==> config.mk <==
export PLATFORM = ihp-sg13g2
export DESIGN_NAME = req4_grant_arbiter
export DESIGN_NICKNAME = d
export VERILOG_FILES = /design/src/rtl/req4_grant_arbiter.sv
export SDC_FILE = /design/constraint.sdc
export NUM_CORES = 1
export LEC_CHECK = 0
export BUFFER_PORTS_ARGS = -buffer_cell sg13g2_buf_4
export CORE_AREA = 35 35 98 101
export DETAILED_ROUTE_END_ITERATION = 8
export DIE_AREA = 0 0 133 136
export PLACE_DENSITY = 0.66
export REMOVE_ABC_BUFFERS = 1
export SYNTH_ARGS = -nofsm -noshare
export SYNTH_HDL_FRONTEND = slang
export SYNTH_SLANG_ARGS = --single-unit
export TNS_END_PERCENT = 20
==> constraint.sdc <==
create_clock -name clk -period 1.2 [get_ports clk]
set_clock_uncertainty 0.1 [all_clocks]
set_input_delay 0.18 -clock clk [delete_from_list [all_inputs] [get_ports clk]]
set_output_delay 0.18 -clock clk [all_outputs]
set_load 0.01 [all_outputs]
==> src/rtl/req4_grant_arbiter.sv <==
// Four-requester arbiter that holds a registered one-hot grant until release.
// Supports fixed priority (3 > 2 > 1 > 0) or rotating priority, with a hold budget.
module req4_grant_arbiter #(
    parameter int ROUND_ROBIN = 0,
    parameter int HOLD_MAX    = 16
) (
    input  logic       clk,
    input  logic       reset,
    input  logic [3:0] req,
    input  logic       done,
    output logic [3:0] grant,
    output logic [1:0] grant_id,
    output logic       grant_valid,
    output logic       timeout
);

    typedef enum logic {IDLE, BUSY} state_t;

    state_t     state;
    logic [7:0] hold_cnt;
    logic [1:0] last_id;
    logic [1:0] search_start;
    logic [1:0] winner;
    logic       owner_req;
    logic       hold_expired;
    logic       release_now;

    // Descending search from start with wrap-around; first requester found wins.
    function automatic logic [1:0] pick(input logic [3:0] r, input logic [1:0] start);
        logic [1:0] idx;
        logic [1:0] win;
        logic       found;
        win   = 2'd0;
        found = 1'b0;
        for (int i = 0; i < 4; i++) begin
            idx = start - 2'(i);
            if (!found && r[idx]) begin
                win   = idx;
                found = 1'b1;
            end
        end
        return win;
    endfunction

    always_comb begin
        search_start = (ROUND_ROBIN != 0) ? (last_id - 2'd1) : 2'd3;
        winner       = pick(req, search_start);
        owner_req    = req[grant_id];
        hold_expired = (hold_cnt == 8'(HOLD_MAX));
        release_now  = done || !owner_req || hold_expired;
    end

    always_ff @(posedge clk or posedge reset) begin
        if (reset) begin
            state       <= IDLE;
            grant       <= 4'b0000;
            grant_id    <= 2'd0;
            grant_valid <= 1'b0;
            timeout     <= 1'b0;
            hold_cnt    <= 8'd0;
            last_id     <= 2'd0;
        end else begin
            case (state)
                IDLE: begin
                    timeout <= 1'b0;
                    if (req != 4'b0000) begin
                        state       <= BUSY;
                        grant       <= 4'b0001 << winner;
                        grant_id    <= winner;
                        grant_valid <= 1'b1;
                        last_id     <= winner;
                        hold_cnt    <= 8'd1;
                    end
                end
                BUSY: begin
                    if (release_now) begin
                        state       <= IDLE;
                        grant       <= 4'b0000;
                        grant_valid <= 1'b0;
                        // Timeout only flags a release nothing else would have caused.
                        timeout     <= hold_expired && !done && owner_req;
                    end else begin
                        timeout <= 1'b0;
                        if (hold_cnt != 8'hFF) begin
                            hold_cnt <= hold_cnt + 8'd1;
                        end
                    end
                end
                default: begin
                    state <= IDLE;
                end
            endcase
        end
    end

endmodule

==> results of run 1 <==
[sequential cells by signal, summed over array words and instances, names as in the netlist]
name         cells
grant            4
grant_id         2
grant_valid      1
hold_cnt         8
state            1
timeout          1
[worst reg2reg max path, delay by kind of cell, from the launching register on]
kind	cells	stage delay, ps
AOI/OAI and AO/OA	2	250
buffers and inverters	1	110
DFF	1	210
and+or+nand+nor	3	510
[kinds of logic (layout without fill, tap and decap cells)]
| family | Yosys count | count (layout) |
|---|---|---|
| and+or+nand+nor | 41 | 41 |
| AOI/OAI and AO/OA | 30 | 30 |
| DFF | 17 | 17 |
| buffers and inverters | 12 | 58 |
| muxes | 3 | 3 |
[what timing repair did]
action,4_1_cts,5_1_grt
setup endpoints to repair,9,10
resized for setup,5,6
cloned,0,0
setup buffers,2,3
pin swaps,4,6
[layout make-up]
cell class / instances / area (um2)
Multi-Input combinational cell: 74 / 757
Inverter: 10 / 54.4
Clock buffer: 5 / 45.4
Clock inverter: 3 / 16.3
Timing Repair Buffer: 40 / 399
Sequential cell: 17 / 842
Fill cell: 210 / 1690
[through the flow]
| stage | util, % | power, mW | setup TNS, ps | instance area (um2) | cells |
|---|---|---|---|---|---|
| after CTS | 54.7 | 1.96 | -36.1 | 2080 | 146 |
| after floorplan | - | 1.43 | -1090 | 1620 | 101 |
| after global routing | 55.6 | 2.08 | -706 | 2110 | 149 |
| after global placement | 52.0 | 1.70 | -0.0377 | 1980 | 136 |
| after detailed placement | 52.0 | 1.71 | -476 | 1980 | 136 |
| final | 55.6 | 1.97 | -333 | 2110 | 149 |
[where the power goes]
part	switching (mW)	internal (mW)
clock network	0.131	0.0902
logic	0.334	0.320
registers	0.0820	1.01
[layer usage]
layer   vias up  track usage [%]  part of all wire, %
Metal5        -                0                    0
Metal4        0                0                  2.3
Metal3       34             3.95                   38
Metal2      368             7.07                   59
Metal1      467                -                    -
[placed cells by master, fill, tap and decap left out, types with 3 or more instances in the layout]
cell | Yosys | final
nor2b_1 | 4 | 4
inv_1 | 10 | 13
dfrbpq_2 | 0 | 5
o21ai_1 | 12 | 12
nor2_1 | 11 | 11
buf_1 | 0 | 22
and2_1 | 4 | 4
nand2_1 | 4 | 4
a21oi_1 | 7 | 6
buf_4 | 1 | 14
buf_2 | 0 | 9
dfrbpq_1 | 17 | 12
nor3_1 | 4 | 3
nand3_1 | 4 | 4
a21o_1 | 4 | 4
a22oi_1 | 5 | 5
[worst min path at each step]
stage | cells after the start | start | end
after floorplan | 2 | req[1] | grant[1]$_DFFE_PP0P_
after global placement | 2 | grant[1]$_DFFE_PP0P_ | grant[1]$_DFFE_PP0P_
after detailed placement | 2 | grant[1]$_DFFE_PP0P_ | grant[1]$_DFFE_PP0P_
after CTS | 2 | reset | hold_cnt[4]$_DFFE_PP0P_
after global routing | 2 | reset | hold_cnt[4]$_DFFE_PP0P_
final | 2 | reset | hold_cnt[4]$_DFFE_PP0P_
==> impl_metrics.json, run 1 <==
{
  "status": "finished, violations left",
  "violations": "negative setup slack",
  "synth_compound_area_share_pct": 18.5,
  "synth_comb_area_leader": "simple AND/OR/NAND/NOR gates",
  "r2r-start": "hold_cnt[0]$_DFFE_PP0P_",
  "layout.nets": 155,
  "max_freq_mhz": 767,
  "maxCapViolCount": 0,
  "drt_pass1_iterations": 4,
  "synth.distinct_cells": 25,
  "num_vias": 869,
  "routabilityCongestion": 0.457,
  "period_minus_slack_ps": 1300,
  "wl_metal2_um": 2060,
  "syn_area_um2": 1660,
  "whs_ps": 111,
  "dp_hpwl_um": 2710,
  "tightest_slew_ps": 224,
  "cts_buffers": 5,
  "cp_slowest_stage_delay_ps": 210,
  "route.metal4.wl_um": 79,
  "synth_top_area_share_pct": 50.2,
  "port_buffers": 14,
  "crit_end": "hold_cnt[1]$_DFFE_PP0P_",
  "grt_use_total_pct": 2.66,
  "synth-simple-area-share_pct": 22.3,
  "wl_metal3_um": 1320,
  "wl_per_cell_um": 23.3,
  "grt_pass1_vias": 856,
  "hold_viol_final": 0,
  "ant_nets": 0,
  "r2r-end": "hold_cnt[1]$_DFFE_PP0P_",
  "grt_max_degree": 9,
  "die_width_um": 133,
  "synth-seq-cells": 17,
  "min_path_type": "in2async",
  "synth_flop_cell": "dfrbpq_1",
  "wirelength_um": 3470,
  "viasPerCell": 5.83,
  "path_class": "reg2reg",
  "die-area_um2": 18100,
  "path_delay_family": "simple AND/OR/NAND/NOR gates",
  "grt_pass1_wl_um": 5260,
  "arrival_ps": 1260,
  "slew_headroom_pct": 91.1,
  "maxSlewViolCount": 0,
  "vdd_drop_max_v": 0.00548,
  "antenna_found_initial": 0,
  "overflow": 0,
  "post-route-period-util_pct": 109,
  "power.density_nw_per_um2": 931,
  "synth.area.top_cells": "dfrbpq_1 (50%), o21ai_1 (6.6%), nor2_1 (4.8%)",
  "yosysMostFrequentCell": "dfrbpq_1",
  "cp_cell_sequence": "nand4_1 -> nor3_2 -> a221oi_1 -> buf_2 -> or2_2 -> o21ai_1",
  "die_h_um": 136,
  "drv_fanout": 0,
  "io_pins": 15,
  "clock_latency_ps": 190,
  "place_worst_setup_slack_ps": -107,
  "clkSinkCount": 17,
  "synth_top_cell_by_area": "dfrbpq_1",
  "clockBufferDepth": 2,
  "drive_gt1_share_pct": 23.5,
  "rrSetupSlack_ps": -100,
  "synthTopCellsByCount": "dfrbpq_1 (17), o21ai_1 (12), nor2_1 (11)",
  "fin_ws_ps": -104,
  "tap-cell-count": 0,
  "muxShareOfSynthArea_pct": 3.39,
  "cts_tree": "done",
  "setup_violations": 5,
  "syn_to_final_growth_pct": 27.5,
  "r2r_cells": 6,
  "clkTransAtPathRegs_ps": 60,
  "grt_setup_unrepaired": "yes",
  "critPathBufInv": 1,
  "power.leakage_nw": 118,
  "drt_iter0_markers": 53,
  "worstSetupStartpointType": "flip-flop",
  "synth_xor_area_share_pct": 0,
  "required_ps": 1150,
  "postCtsHoldBufs": 0,
  "ys_seq_area_share_pct": 50.2,
  "cp_num_cells": 6,
  "h-tree-depth": 2,
  "core-area_um2": 3800,
  "avgSynthCellArea_um2": 16.1,
  "synthCells": 103,
  "slowest_stage": "dfrbpq_2",
  "cts_root_buffer": "buf_2",
  "crit_path_end_kind": "flip-flop",
  "worstSetupStartpoint": "hold_cnt[0]$_DFFE_PP0P_",
  "worstPathMaxFanout": 5,
  "initial_core_util_pct": 43.6,
  "antennaDiodeCount": 0,
  "route.detailed.drc": 0,
  "yosys_warnings": 1,
  "rows": 16
}
No activity file was read; power rests on OpenSTA's default activity.
==> inputs of run 2 (changes only) <==
ABC_AREA = 1   (was unset)
PLACE_DENSITY = unset   (was 0.66)
SKIP_LAST_GASP = 1   (was unset)
==> run 2 against run 1 <==
The flow now finishes without violations. Clock power is 2% higher. Sequential share of layout area is 1.5 points higher. First-iteration DRC count is 3.8% higher. Cell count is 2.7% higher. Synthesized area is 2.1% lower. Synthesized cell count is 13% higher. Non-clock buffer count is 9 lower. Critical path type unchanged. Largest cell class unchanged.
==> impl_metrics.json, run 2 <==
{
  "cts_root_buffer": "buf_2",
  "clkTransAtPathRegs_ps": 70,
  "p_total_mw": 1.84,
  "vdd_drop_max_v": 0.00614,
  "wl_metal2_um": 1860,
  "cts_tree": "done",
  "antenna_found_initial": 0,
  "combPwrFrac_pct": 31.0,
  "tightest_slew_ps": 251,
  "synth_top_area_share_pct": 51.3,
  "largest_reg_flops": 8,
  "status": "complete, no violations",
  "clock_latency_ps": 200,
  "grt_max_degree": 9,
  "p_seq_share_pct": 56.7,
  "grt_use_total_pct": 2.59,
  "tap-cell-count": 0,
  "port_buffers": 14,
  "power.switching_uw": 545,
  "syn_to_final_growth_pct": 25.0,
  "worstPathMaxFanout": 8,
  "route.detailed.drc": 0,
  "avgSynthCellArea_um2": 14.0,
  "dp_cells": 141,
  "cts_buffers": 5,
  "die-area_um2": 18100,
  "yosysMostFrequentCell": "nand2_1",
  "drt_iter0_markers": 55,
  "grt_setup_unrepaired": "yes",
  "post_dp_cell_area_um2": 1920,
  "stdcell_count": 153,
  "die_h_um": 136,
  "hold_viol_final": 0,
  "post-route-period-util_pct": 94.6,
  "synth.distinct_cells": 15,
  "required_ps": 1170,
  "setup_violations": 0,
  "syn_area_um2": 1620,
  "max_freq_mhz": 881,
  "die_width_um": 133,
  "dp_hpwl_um": 2520,
  "stdcell_area_um2": 2030,
  "power.leakage_nw": 119,
  "clkSinkCount": 17,
  "core-area_um2": 3800,
  "viasPerCell": 5.60,
  "ys_seq_area_share_pct": 51.3,
  "h-tree-depth": 2,
  "pwr-share-clk_pct": 12.3,
  "layout.nets": 159,
  "worstSetupStartpointType": "flip-flop",
  "swShare_pct": 29.6,
  "overflow": 0,
  "drv_fanout": 0,
  "synthCells": 116,
  "rows": 16,
  "ant_nets": 0,
  "top_register": "hold_cnt",
  "wirelength_um": 3280,
  "grt_pass1_vias": 842,
  "layout_commonest_cell": "nand2_1",
  "final_cell_mix": "nand2_1 (27), inv_1 (17), nor2_1 (16)",
  "path_class": "reg2reg",
  "maxSlewViolCount": 0,
  "initial_core_util_pct": 42.7,
  "crit_path_end_kind": "flip-flop",
  "arrival_ps": 1110,
  "period_minus_slack_ps": 1140,
  "yosys_warnings": 1,
  "wl_per_cell_um": 21.4,
  "synth_top_cell_by_area": "dfrbpq_1",
  "synth_flop_cell": "dfrbpq_1",
  "power.density_nw_per_um2": 906,
  "top_regs": "hold_cnt: 8 flops, grant: 4 flops, grant_id: 2 flops",
  "slew_headroom_pct": 90.0,
  "drt_pass1_iterations": 4,
  "synth-seq-cells": 17,
  "min_path_type": "in2reg",
  "antennaDiodeCount": 0,
  "synth.area.top_cells": "dfrbpq_1 (51%), nand2_1 (12%), nor2_1 (7.2%)",
  "route.metal4.wl_um": 136,
  "wl_metal3_um": 1280,
  "grt_pass1_wl_um": 5070,
  "num_vias": 857,
  "clockBufferDepth": 2,
  "maxCapViolCount": 0,
  "io_pins": 15,
  "synthTopCellsByCount": "nand2_1 (27), dfrbpq_1 (17), nor2_1 (16)",
  "p_int_mw": 1.29,
  "routabilityCongestion": 0.453,
  "drive_gt1_share_pct": 20.3
}
==> run 2: cell count changes after synthesis, sizes merged, moves of 4 or more <==
cell   previous run  this run
a22oi             5         0
inv              10        14
a21oi             8         4
nor2             11        16
nand2             4        30
nand3             4        11
and2              4         0
o21ai            12         8
a21o              4         0
==> run 2: stage by stage <==
step | TNS, ps | utilization (%) | hold slack, ps | setup WS, ps
final | 0 | 53.4 | 69.6 | 64.4
after global routing | -169 | 53.4 | 53.7 | -29.3
after CTS | 0 | 52.2 | 60.2 | 15.0
after detailed placement | 0 | 50.6 | 196 | 38.8
after global placement | 0 | 50.6 | 191 | 71.5
after floorplan | 0 | - | 179 | 41.3
==> run 2: power by group through the flow <==
stage / sequential (mW) / clock [mW] / combinational, mW
CTS: 1.04 / 0.230 / 0.548
finish: 1.04 / 0.226 / 0.571
detailed placement: 1.05 / 0 / 0.543
global placement: 1.05 / 0 / 0.544
global route: 1.05 / 0.253 / 0.640
floorplan: 1.06 / 0 / 0.273
==> run 2: layout make-up <==
class,instances,area (um2)
Inverter,14,76.2
Sequential cell,17,840
Timing Repair Buffer,31,345
Clock inverter,3,16.3
Multi-Input combinational cell,83,708
Fill cell,227,1770
Clock buffer,5,45.4
==> run 2: timing repair <==
item,CTS,global route
setup buffers,0,4
hold buffers,0,0
setup endpoints to repair,0,13
resized for setup,0,7
==> run 2: final timing paths <==
kind                                         start                       to  slack, ps  cells past startpoint
min in group asynchronous                    reset  hold_cnt[7]$_DFFE_PP0P_        280                      2
min                                         req[3]     grant[3]$_DFFE_PP0P_         70                      3
max                        hold_cnt[1]$_DFFE_PP0P_  hold_cnt[2]$_DFFE_PP0P_         60                      7
min reg2reg                   grant[0]$_DFFE_PP0P_     grant[0]$_DFFE_PP0P_        210                      2
max reg2reg                hold_cnt[1]$_DFFE_PP0P_  hold_cnt[2]$_DFFE_PP0P_         60                      7
max in group asynchronous                    reset     grant[1]$_DFFE_PP0P_        530                      3
==> run 2: per-layer routing <==
metal / GRT usage [%] / up-vias / share of wire [%]
Metal1: - / 461 / -
Metal2: 6.59 / 377 / 57
Metal3: 3.87 / 19 / 39
Metal4: 0.254 / 0 / 4.2
Metal5: 0 / - / 0
==> run 2: worst max-delay path, stage by stage, from the launching register on <==
cell      delay (ps)
dfrbpq_2         220
nand3_1          110
nor3_2           100
nand4_1          160
nand2_2           80
nand2_2          130
nand2_1           60
nand2_1           50
==> run 2: cells by family (layout without fill, tap and decap cells) <==
family,Yosys count,after routing,share of synthesized area [%]
AO/OA/AOI/OAI,12,12,6.70
buffers and inverters,16,53,5.59
flip-flops,17,17,51.3
AND/OR/NAND/NOR,71,71,36.4
==> inputs of run 3 (changes only) <==
CAP_MARGIN = 0   (was unset)
PLACE_DENSITY_LB_ADDON = 0.3   (was unset)
==> run 3 against run 2 <==
Setup slack improved by 8.5 ps. First-iteration DRC count decreased by 13%. Wire length up 2.3%. Worst hold slack worse by 0.56 ps. Die area unchanged. Combinational power rose by 2%. Critical path type unchanged. Largest cell class unchanged.
==> impl_metrics.json, run 3 (synthesized netlist as in run 2, its figures left out) <==
{
  "largest_reg_flops": 8,
  "antenna_found_initial": 0,
  "power.switching_uw": 550,
  "port_buffers": 14,
  "grt_max_degree": 9,
  "die_h_um": 136,
  "min_path_type": "in2reg",
  "swShare_pct": 29.8,
  "grt_pass1_wl_um": 5340,
  "io_pins": 15,
  "r2r-start": "hold_cnt[2]$_DFFE_PP0P_",
  "layout_commonest_cell": "nand2_1",
  "top_regs": "hold_cnt: 8 flops, grant: 4 flops, grant_id: 2 flops",
  "drive_gt1_share_pct": 20.3,
  "power.leakage_nw": 118,
  "layout.nets": 159,
  "num_vias": 838,
  "postCtsHoldBufs": 0,
  "max_freq_mhz": 887,
  "route.detailed.drc": 0,
  "p_int_mw": 1.30,
  "routabilityCongestion": 0.453,
  "maxCapViolCount": 0,
  "grt_use_total_pct": 2.68,
  "die-area_um2": 18100,
  "cts_root_buffer": "buf_2",
  "grt_pass1_vias": 843,
  "syn_to_final_growth_pct": 24.1,
  "route.metal4.wl_um": 54,
  "p_seq_share_pct": 56.6,
  "drv_fanout": 0,
  "fillCellCount": 240,
  "viasPerCell": 5.48,
  "overflow": 0,
  "stdcell_count": 153,
  "pwr-share-clk_pct": 11.8,
  "period_minus_slack_ps": 1130,
  "top_register": "hold_cnt",
  "min_path_cells": 3,
  "vdd_drop_max_v": 0.00570,
  "clkTransAtPathRegs_ps": 60,
  "tightest_slew_ps": 237,
  "hold_viol_final": 0,
  "antennaDiodeCount": 0,
  "post-route-period-util_pct": 93.9,
  "tap-cell-count": 0,
  "final_cell_mix": "nand2_1 (27), inv_1 (17), buf_1 (16)",
  "dp_hpwl_um": 2750,
  "drt_iter0_markers": 48,
  "status": "complete, no violations",
  "clockBufferDepth": 2,
  "clkSinkCount": 17,
  "drt_pass1_iterations": 4,
  "holdPathEnd": "grant[2]$_DFFE_PP0P_",
  "initial_core_util_pct": 42.7,
  "wl_metal2_um": 2000,
  "wl_metal3_um": 1290,
  "cts_buffers": 5,
  "slew_headroom_pct": 90.6,
  "combPwrFrac_pct": 31.6,
  "r2r-end": "hold_cnt[1]$_DFFE_PP0P_",
  "h-tree-depth": 2,
  "core-area_um2": 3800,
  "r2r_cells": 7,
  "arrival_ps": 1100,
  "whs_ps": 69.1,
  "path_class": "reg2reg",
  "dp_cells": 143,
  "wl_per_cell_um": 21.9,
  "grt_setup_unrepaired": "yes",
  "holdCritStartpoint": "req[2]",
  "highest_layer": "Metal4",
  "cts_tree": "done",
  "worstSetupStartpointType": "flip-flop",
  "power.density_nw_per_um2": 916,
  "wirelength_um": 3350,
  "die_width_um": 133,
  "ant_nets": 0,
  "rows": 16,
  "rrSetupSlack_ps": 70,
  "worstPathMaxFanout": 8,
  "crit_path_end_kind": "flip-flop",
  "required_ps": 1170,
  "clock_latency_ps": 190,
  "maxSlewViolCount": 0,
  "setup_violations": 0
}
## run 3: cell types whose count changed in the layout (fill, tap and decap cells not counted)
| cell | previous run | this run |
|---|---|---|
| nor2b_2 | 2 | 1 |
| buf_1 | 15 | 16 |
| nor2_2 | 0 | 1 |
| buf_8 | 1 | 0 |
| dfrbpq_2 | 4 | 5 |
| dfrbpq_1 | 13 | 12 |
| nor2b_1 | 0 | 1 |
| nor2_1 | 16 | 15 |
## run 3: worst max-delay path by stage
stage	from	end	slack, ps
floorplan	state$_DFF_PP0_	hold_cnt[1]$_DFFE_PP0P_	40
CTS	hold_cnt[5]$_DFFE_PP0P_	grant[0]$_DFFE_PP0P_	20
global route	hold_cnt[1]$_DFFE_PP0P_	hold_cnt[7]$_DFFE_PP0P_	-8
detailed placement	hold_cnt[5]$_DFFE_PP0P_	grant[3]$_DFFE_PP0P_	30
global placement	hold_cnt[4]$_DFFE_PP0P_	grant[1]$_DFFE_PP0P_	60
finish	hold_cnt[2]$_DFFE_PP0P_	hold_cnt[1]$_DFFE_PP0P_	70
## run 3: final cells by class
class                           instances  area, um2  share of cell area (%)
Sequential cell                        17        842                    41.8
Multi-Input combinational cell         83        708                    35.1
Timing Repair Buffer                   31        328                    16.3
Inverter                               14       76.2                    3.78
Clock buffer                            5       45.4                    2.25
Clock inverter                          3       16.3                   0.810
## run 3: worst max-delay path, cell delays in order (launching register included)
cell	delay, ps
dfrbpq_2	210
nand3_1	120
nor3_2	100
nand4_1	160
nand2_2	70
nand2_2	140
nand2_1	60
nand2_1	50
## run 3: per-layer routing
layer | vias to the layer above | global-route usage [%]
Metal3 | 13 | 3.73
Metal4 | 0 | 0
Metal2 | 365 | 7.45
Metal5 | - | 0
Metal1 | 460 | -
## run 3: power groups by stage
stage               sequential (mW)  clock [mW]  combinational (mW)
floorplan                      1.06           0               0.273
finish                         1.04       0.219               0.583
detailed placement             1.05           0               0.575
global route                   1.06       0.246               0.647
CTS                            1.03       0.225               0.579
global placement               1.04           0               0.555
## run 3: metrics by stage
stage	power, mW	TNS (ps)	setup WS [ps]	utilization, %	cell area, um2
after floorplan	1.33	0	41.3	-	1610
after global placement	1.60	0	59.1	50.6	1920
after detailed placement	1.62	0	28.3	50.6	1920
after CTS	1.84	0	15.2	52.2	1980
after global routing	1.95	-14.3	-7.88	53.0	2020
final	1.85	0	72.9	53.0	2020
## run 3: timing repair
item                                   CTS  global route
endpoints found under the hold margin    0             0
setup endpoints to repair                0            13
setup buffers                            0             2
resized for setup                        0             7
